## src/rtl/dff_chain_pkg.sv

```systemverilog
// Shared types and sizing helpers for the flip-flop chain sequencer.
package dff_chain_pkg;

    typedef enum logic [1:0] {
        IDLE  = 2'd0,
        CLEAR = 2'd1,
        SHIFT = 2'd2,
        DONE  = 2'd3
    } state_t;

    // Counter width able to hold WIDTH+DEPTH without wrapping.
    function automatic int cnt_w(input int width, input int depth);
        return $clog2(width + depth + 1);
    endfunction

endpackage

```

## src/rtl/dff_chain_ctrl.sv

```systemverilog
// Loopback sequencer: clears the chain, shifts a word in MSB first and
// captures it at the tail, reporting whether the round trip was intact.
module dff_chain_ctrl
    import dff_chain_pkg::*;
#(
    parameter int WIDTH = 8,
    parameter int DEPTH = 4
) (
    input  logic             clk,
    input  logic             rst,
    input  logic             start,
    input  logic [WIDTH-1:0] word_in,
    input  logic             chain_q,
    output logic             chain_d,
    output logic             chain_rst,
    output logic             busy,
    output logic             done,
    output logic [WIDTH-1:0] word_out,
    output logic             match
);

    localparam int CW = cnt_w(WIDTH, DEPTH);

    localparam logic [CW-1:0] CNT_ZERO      = CW'(0);
    localparam logic [CW-1:0] CNT_ONE       = CW'(1);
    localparam logic [CW-1:0] CNT_FIRST_CAP = CW'(DEPTH);
    localparam logic [CW-1:0] CNT_TX_LAST   = CW'(WIDTH - 1);
    localparam logic [CW-1:0] CNT_LAST      = CW'(WIDTH + DEPTH - 1);

    // Bit of v sent at position idx (MSB first); out-of-range positions read 0.
    function automatic logic pick_bit(input logic [WIDTH-1:0] v, input logic [CW-1:0] idx);
        logic b;
        b = 1'b0;
        for (int i = 0; i < WIDTH; i++) begin
            if (idx == CW'(i)) begin
                b = v[WIDTH-1-i];
            end else begin
                b = b;
            end
        end
        return b;
    endfunction

    state_t           state_r;
    state_t           state_nxt_s;
    logic [CW-1:0]    cnt_r;
    logic [CW-1:0]    cnt_nxt_s;
    logic [CW-1:0]    tx_idx_s;
    logic [WIDTH-1:0] tx_reg_r;
    logic [WIDTH-1:0] tx_nxt_s;
    logic [WIDTH-1:0] rx_reg_r;
    logic [WIDTH-1:0] rx_nxt_s;
    logic [WIDTH-1:0] rx_shift_s;
    logic             tx_bit_s;
    logic             chain_d_nxt_s;
    logic             busy_nxt_s;
    logic             done_nxt_s;
    logic             word_upd_s;

    if (WIDTH == 1) begin : g_rx_one
        assign rx_shift_s = chain_q;
    end else begin : g_rx_many
        assign rx_shift_s = {rx_reg_r[WIDTH-2:0], chain_q};
    end

    // The bit driven next cycle: MSB when leaving CLEAR, otherwise position cnt+1.
    assign tx_idx_s  = (state_r == SHIFT) ? (cnt_r + CNT_ONE) : CNT_ZERO;
    assign tx_bit_s  = pick_bit(tx_reg_r, tx_idx_s);
    assign chain_rst = rst | (state_r == CLEAR);

    // Next-state, counter, shift-register and output-register decode.
    always_comb begin
        state_nxt_s   = state_r;
        cnt_nxt_s     = cnt_r;
        tx_nxt_s      = tx_reg_r;
        rx_nxt_s      = rx_reg_r;
        chain_d_nxt_s = 1'b0;
        busy_nxt_s    = 1'b0;
        done_nxt_s    = 1'b0;
        word_upd_s    = 1'b0;

        case (state_r)
            IDLE: begin
                if (start) begin
                    tx_nxt_s    = word_in;
                    state_nxt_s = CLEAR;
                    busy_nxt_s  = 1'b1;
                end else begin
                    state_nxt_s = IDLE;
                    busy_nxt_s  = 1'b0;
                end
            end
            CLEAR: begin
                cnt_nxt_s     = CNT_ZERO;
                state_nxt_s   = SHIFT;
                busy_nxt_s    = 1'b1;
                chain_d_nxt_s = tx_bit_s;
            end
            SHIFT: begin
                busy_nxt_s = 1'b1;
                if (cnt_r >= CNT_FIRST_CAP) begin
                    rx_nxt_s = rx_shift_s;
                end else begin
                    rx_nxt_s = rx_reg_r;
                end
                if (cnt_r == CNT_LAST) begin
                    state_nxt_s   = DONE;
                    done_nxt_s    = 1'b1;
                    word_upd_s    = 1'b1;
                    chain_d_nxt_s = 1'b0;
                end else begin
                    cnt_nxt_s = cnt_r + CNT_ONE;
                    if (cnt_r < CNT_TX_LAST) begin
                        chain_d_nxt_s = tx_bit_s;
                    end else begin
                        chain_d_nxt_s = 1'b0;
                    end
                end
            end
            DONE: begin
                state_nxt_s = IDLE;
                busy_nxt_s  = 1'b0;
            end
            default: begin
                state_nxt_s = IDLE;
                busy_nxt_s  = 1'b0;
            end
        endcase
    end

    // State, datapath and registered outputs; reset aborts without a done pulse.
    always_ff @(posedge clk) begin
        if (rst) begin
            state_r  <= IDLE;
            cnt_r    <= CNT_ZERO;
            tx_reg_r <= {WIDTH{1'b0}};
            rx_reg_r <= {WIDTH{1'b0}};
            chain_d  <= 1'b0;
            busy     <= 1'b0;
            done     <= 1'b0;
            word_out <= {WIDTH{1'b0}};
            match    <= 1'b0;
        end else begin
            state_r  <= state_nxt_s;
            cnt_r    <= cnt_nxt_s;
            tx_reg_r <= tx_nxt_s;
            rx_reg_r <= rx_nxt_s;
            chain_d  <= chain_d_nxt_s;
            busy     <= busy_nxt_s;
            done     <= done_nxt_s;
            if (word_upd_s) begin
                word_out <= rx_nxt_s;
                match    <= (rx_nxt_s == tx_reg_r);
            end else begin
                word_out <= word_out;
                match    <= match;
            end
        end
    end

endmodule

```

## config.mk

```make
export PLATFORM = ihp-sg13g2
export DESIGN_NAME = dff_chain_ctrl
export DESIGN_NICKNAME = d
export VERILOG_FILES = /design/src/rtl/dff_chain_pkg.sv /design/src/rtl/dff_chain_ctrl.sv
export SDC_FILE = /design/constraint.sdc
export NUM_CORES = 1
export LEC_CHECK = 0
export BUFFER_PORTS_ARGS = -buffer_cell sg13g2_buf_2
export CAP_MARGIN = 10
export CORE_UTILIZATION = 57
export CTS_CLUSTER_DIAMETER = 40
export DETAILED_ROUTE_END_ITERATION = 10
export GPL_TIMING_DRIVEN = 0
export HOLD_SLACK_MARGIN = 0.1
export PLACE_DENSITY = 0.81
export SLEW_MARGIN = 5
export SYNTH_ARGS = -nofsm -noshare
export SYNTH_HDL_FRONTEND = slang
export SYNTH_SLANG_ARGS = --single-unit
```

## constraint.sdc

```tcl
create_clock -name clk -period 1.24 [get_ports clk]
set_input_delay 0 -clock clk [delete_from_list [all_inputs] [get_ports clk]]
set_output_delay 0 -clock clk [all_outputs]
set_load 0.02 [all_outputs]
```

==> results.md <==
Floorplanning:
- The starting density of the core is 59.9%.
- The die covers 12100 µm².
- For this design the top-level I/O count stands at 25.
- The floorplan core area is 5380 µm².
- The placement row count is 19.
- Tap insertion was completed with 0 tapcells.
- The die is 110 µm wide.
- The die height is 110 µm.

Timing:
- The share of the clock period used by the worst path is 95.0%.
- In the final timing run, aggregate negative setup slack is 0 ns.
- The worst setup skew after layout is 0.00471 ns.
- Setup repair after global routing could not meet its margin everywhere.
- Timing would allow up to 849 MHz.
- The hold slack is 0.317 ns.
- The worst path in the final design needs a cycle of 1.18 ns, including I/O delays and setup.
- Measured against its own limit, the worst slew margin works out to 93.0%.
- Setup violations remaining at the end of the flow were counted as 0.
- The final count of hold timing violations is 0.
- The worst setup slack after layout is 0.0615 ns.
- The worst-margin pin slew is 0.176 ns.
- The max-fanout violation count is 0.
- The final max-slew violation count came to 0.

Drt:
- In the routed design, unresolved DRC markers number 0.
- The number of search-and-repair iterations in the first detailed-routing pass is 4.
- In this run the remaining antenna-violating nets after routing total 0.
- For this block, the routed nets add up to 6.11 mm of wire.
- The number of DRC violations after detailed-routing iteration 0 is 113.
- Dividing the detail-routed wire length by the instance count gives 20.6 µm.
- The post-detailed-route via-to-cell ratio is 5.45.
- The total vias in the final route is 1613.

Global routing:
- Global routing used 7.47% of the available tracks across all layers.
- The initial antenna violation count was 0.
- After global routing the overflow that remains totals 0.
- Entering global routing, the biggest net connects 9 pins.
- The via count of the first global-routing pass came to 1640.
- The wire length of the first global-routing pass is 9.97 mm.

Worst setup path:
- Of all nets on the critical path, the largest fanout is 8.
- The number of cells on the worst reg-to-reg path is 9.
- The worst register-to-register path has a setup slack of 0.06 ns.
- The origin of the worst setup path is state_r[0].
- STA classifies the critical path endpoint as a flop.
- The data required time of the worst path is 1.35 ns.
- The critical path is of the reg2reg type.
- The endpoint of the worst-slack reg-to-reg timing path is match.
- In this run the critical register-to-register path is launched from state_r[0].
- The worst path arrival time is 1.29 ns.
- The startpoint kind of the worst setup timing path is a flop.

Clocking:
- The later pin in the worst-skew pair is clocked with a latency of 0.22 ns.
- The clock passes through at most 2 buffers.
- The clock root buffer is sg13g2_buf_4.
- The clock sink count is 34.
- The number of H-tree levels is 3.
- The number of buffers created by CTS is 9.
- The clock tree from TritonCTS is done.
- After clock tree synthesis, the clock-pin slew on the worst setup and hold paths is 0.04 ns.

Logic synthesis:
- The count of mapped cells out of synthesis is 198.
- Yosys attributes the largest share of cell area to sg13g2_dfrbpq_1 52%, sg13g2_nor2_1 5.6%, sg13g2_a21oi_1 4.8%.
- After synthesis the netlist holds a flip-flop and latch count of 34.
- The share of synthesized area in the top cell type comes to 51.7%.
- The biggest area contributor in the post-synthesis netlist is sg13g2_dfrbpq_1.
- Among all flip-flop cells after synthesis, the most frequent one is sg13g2_dfrbpq_1.
- The netlist uses 30 different library cells.
- The cell area that synthesis handed to floorplanning was 3220 µm².
- A synthesized cell averages 16.3 µm².
- The count of synthesis-stage warnings from yosys is 1.
- The sequential element share of the synthesized area is 51.7%.
- Sorting the synthesized cells by how often they occur yields 34 x sg13g2_dfrbpq_1, 25 x sg13g2_nor2_1, 21 x sg13g2_nand2_1.
- The leading cell type by number of instances after synthesis is sg13g2_dfrbpq_1.

Finish:
- The area growth from synthesis to layout is 32.3%.
- The post-route standard cell area excluding fillers is 4260 µm².
- Of the cells placed in the final design, the portion with a size suffix greater than 1 is 17.2%.
- The net count of the finished layout is 304.
- The antenna diode count is 0.
- At the end of the flow the core is filled with cells to 79.3%.
- For this run, the number of standard cells in the final layout without fillers is 296.
- The layout has 245 filler cells.

Pwr:
- The share of total power in the clock network is 24.4%.
- The switching power is 0.369 mW.
- The internal portion of the total power is 1.87 mW.
- The switching power share of the total is 16.4%.
- Power spread over the standard cell area amounts to 526 nW/µm².
- The maximum vdd drop is 0.00431 V.
- Summed over all cells, the static leakage comes to 92.8 nW.
- The combinational share of power is 7.4%.
- The total design power is 2.24 mW.
- In this run, flip-flops and latches consume 68.2% of the power.

Min path:
- The number of cells on the worst hold path is 2.
- The worst hold path terminates at word_out[7].
- The path category of the worst min-delay check is reg2reg.
- The startpoint of the lowest-slack hold path is word_out[7].

Place:
- Port buffering added 23 buffers.
- The weighted congestion reported at the end of routability-driven placement is 0.484.
- Summed over all nets, the half-perimeter wirelength after detailed placement is 4.47 mm.
- Timing analysis after detailed placement gives a worst setup slack of -0.225 ns.
- The post-detailed-placement cell area is 3760 µm².
- Counting tap cells, the placed design contains a total of 267 instances.

Run status:
- The run finished with clean final reports.

Run:
- The tool flagged a number of max-cap violations equal to 0.
-- cells by family (layout without fill, tap and decap cells) --
logic type / Yosys count / after routing / share of synthesized area (%)
and+or+nand+nor: 96 / 96 / 25.2
DFF: 34 / 34 / 51.7
AOI/OAI and AO/OA: 33 / 33 / 10.4
buffers and inverters: 21 / 86 / 4.96
muxes: 9 / 9 / 5.69
xor gates and xnor gates: 4 / 4 / 1.80
other: 1 / 34 / 0.225
-- critical path: stages (launching register included) --
cell,delay [ns]
sg13g2_dfrbpq_2,0.20
sg13g2_nand2b_1,0.08
sg13g2_buf_4,0.09
sg13g2_buf_16,0.08
sg13g2_nor2_2,0.06
sg13g2_buf_8,0.09
sg13g2_buf_16,0.07
sg13g2_nand4_1,0.09
sg13g2_nor4_1,0.17
sg13g2_a21o_1,0.13
-- power groups by stage --
stage | Sequential [mW] | Clock [mW] | Combinational [mW]
3_5_place_dp | 1.55 | 0 | 0.128
6_report | 1.53 | 0.547 | 0.165
4_1_cts | 1.53 | 0.557 | 0.153
5_1_grt | 1.53 | 0.607 | 0.184
2_1_floorplan | 1.54 | 0 | 0.0859
3_3_place_gp | 1.55 | 0 | 0.118
-- routing by layer --
metal   global-route usage (%)  share of wire, %  vias up  wire (µm)
Metal3                    10.6                42       46       2560
Metal5                       0                 0        -          0
Metal4                   0.238               5.0        0        307
Metal1                       -                 -      855          -
Metal2                    20.3                53      712       3240
-- flip-flops by register name, indices dropped and copies added (netlist names) --
signal / flops
rx_reg_r: 8
tx_reg_r: 8
word_out: 8
cnt_r: 4
state_r: 2
busy: 1
chain_d: 1
done: 1
match: 1
-- worst max-delay path by stage --
stage             endpoint  cells past startpoint
2_1_floorplan        match                      7
3_3_place_gp   word_out[1]                      6
3_5_place_dp         match                      9
4_1_cts        word_out[4]                      8
5_1_grt              match                      9
6_report             match                      9
-- cells in the final DEF (no fill, tap or decap), types with 2 or more instances in the layout --
master and count:
sg13g2_nor2_1 24, sg13g2_inv_1 16, sg13g2_nand3_1 3, sg13g2_a221oi_1 4, sg13g2_xor2_1 2, sg13g2_nor3_1 10
sg13g2_o21ai_1 7, sg13g2_buf_4 11, sg13g2_and2_1 3, sg13g2_buf_8 2, sg13g2_dfrbpq_1 32, sg13g2_mux2_1 8
sg13g2_a21o_1 3, sg13g2_buf_1 16, sg13g2_a22oi_1 2, sg13g2_xnor2_1 2, sg13g2_nor3_2 2, sg13g2_tiehi 34
sg13g2_buf_16 2, sg13g2_nand2b_1 9, sg13g2_buf_2 27, sg13g2_and2_2 2, sg13g2_nand4_1 5, sg13g2_a21oi_1 17
sg13g2_dlygate4sd3_1 12, sg13g2_dfrbpq_2 2, sg13g2_nand2_1 21, sg13g2_nor2_2 2, sg13g2_nor2b_1 11
-- layout make-up --
| type | count | area (µm²) | area share, % |
|---|---|---|---|
| buffer | 10 | 98.0 | 2.30 |
| clock buffer | 9 | 131 | 3.07 |
| clock inverter | 6 | 32.7 | 0.766 |
| inverter | 10 | 54.4 | 1.28 |
| multi-input combinational | 142 | 1400 | 33.0 |
| sequential | 34 | 1670 | 39.2 |
| tie | 34 | 247 | 5.79 |
| timing repair buffer | 51 | 626 | 14.7 |
-- repair_timing --
action	CTS	global route
gates resized for setup	7	12
hold buffers	12	0
pin swaps	2	3
endpoints found under the setup margin	16	12
setup buffers	1	2
hold endpoints to repair	11	0
(Power assumes the default switching activity.)
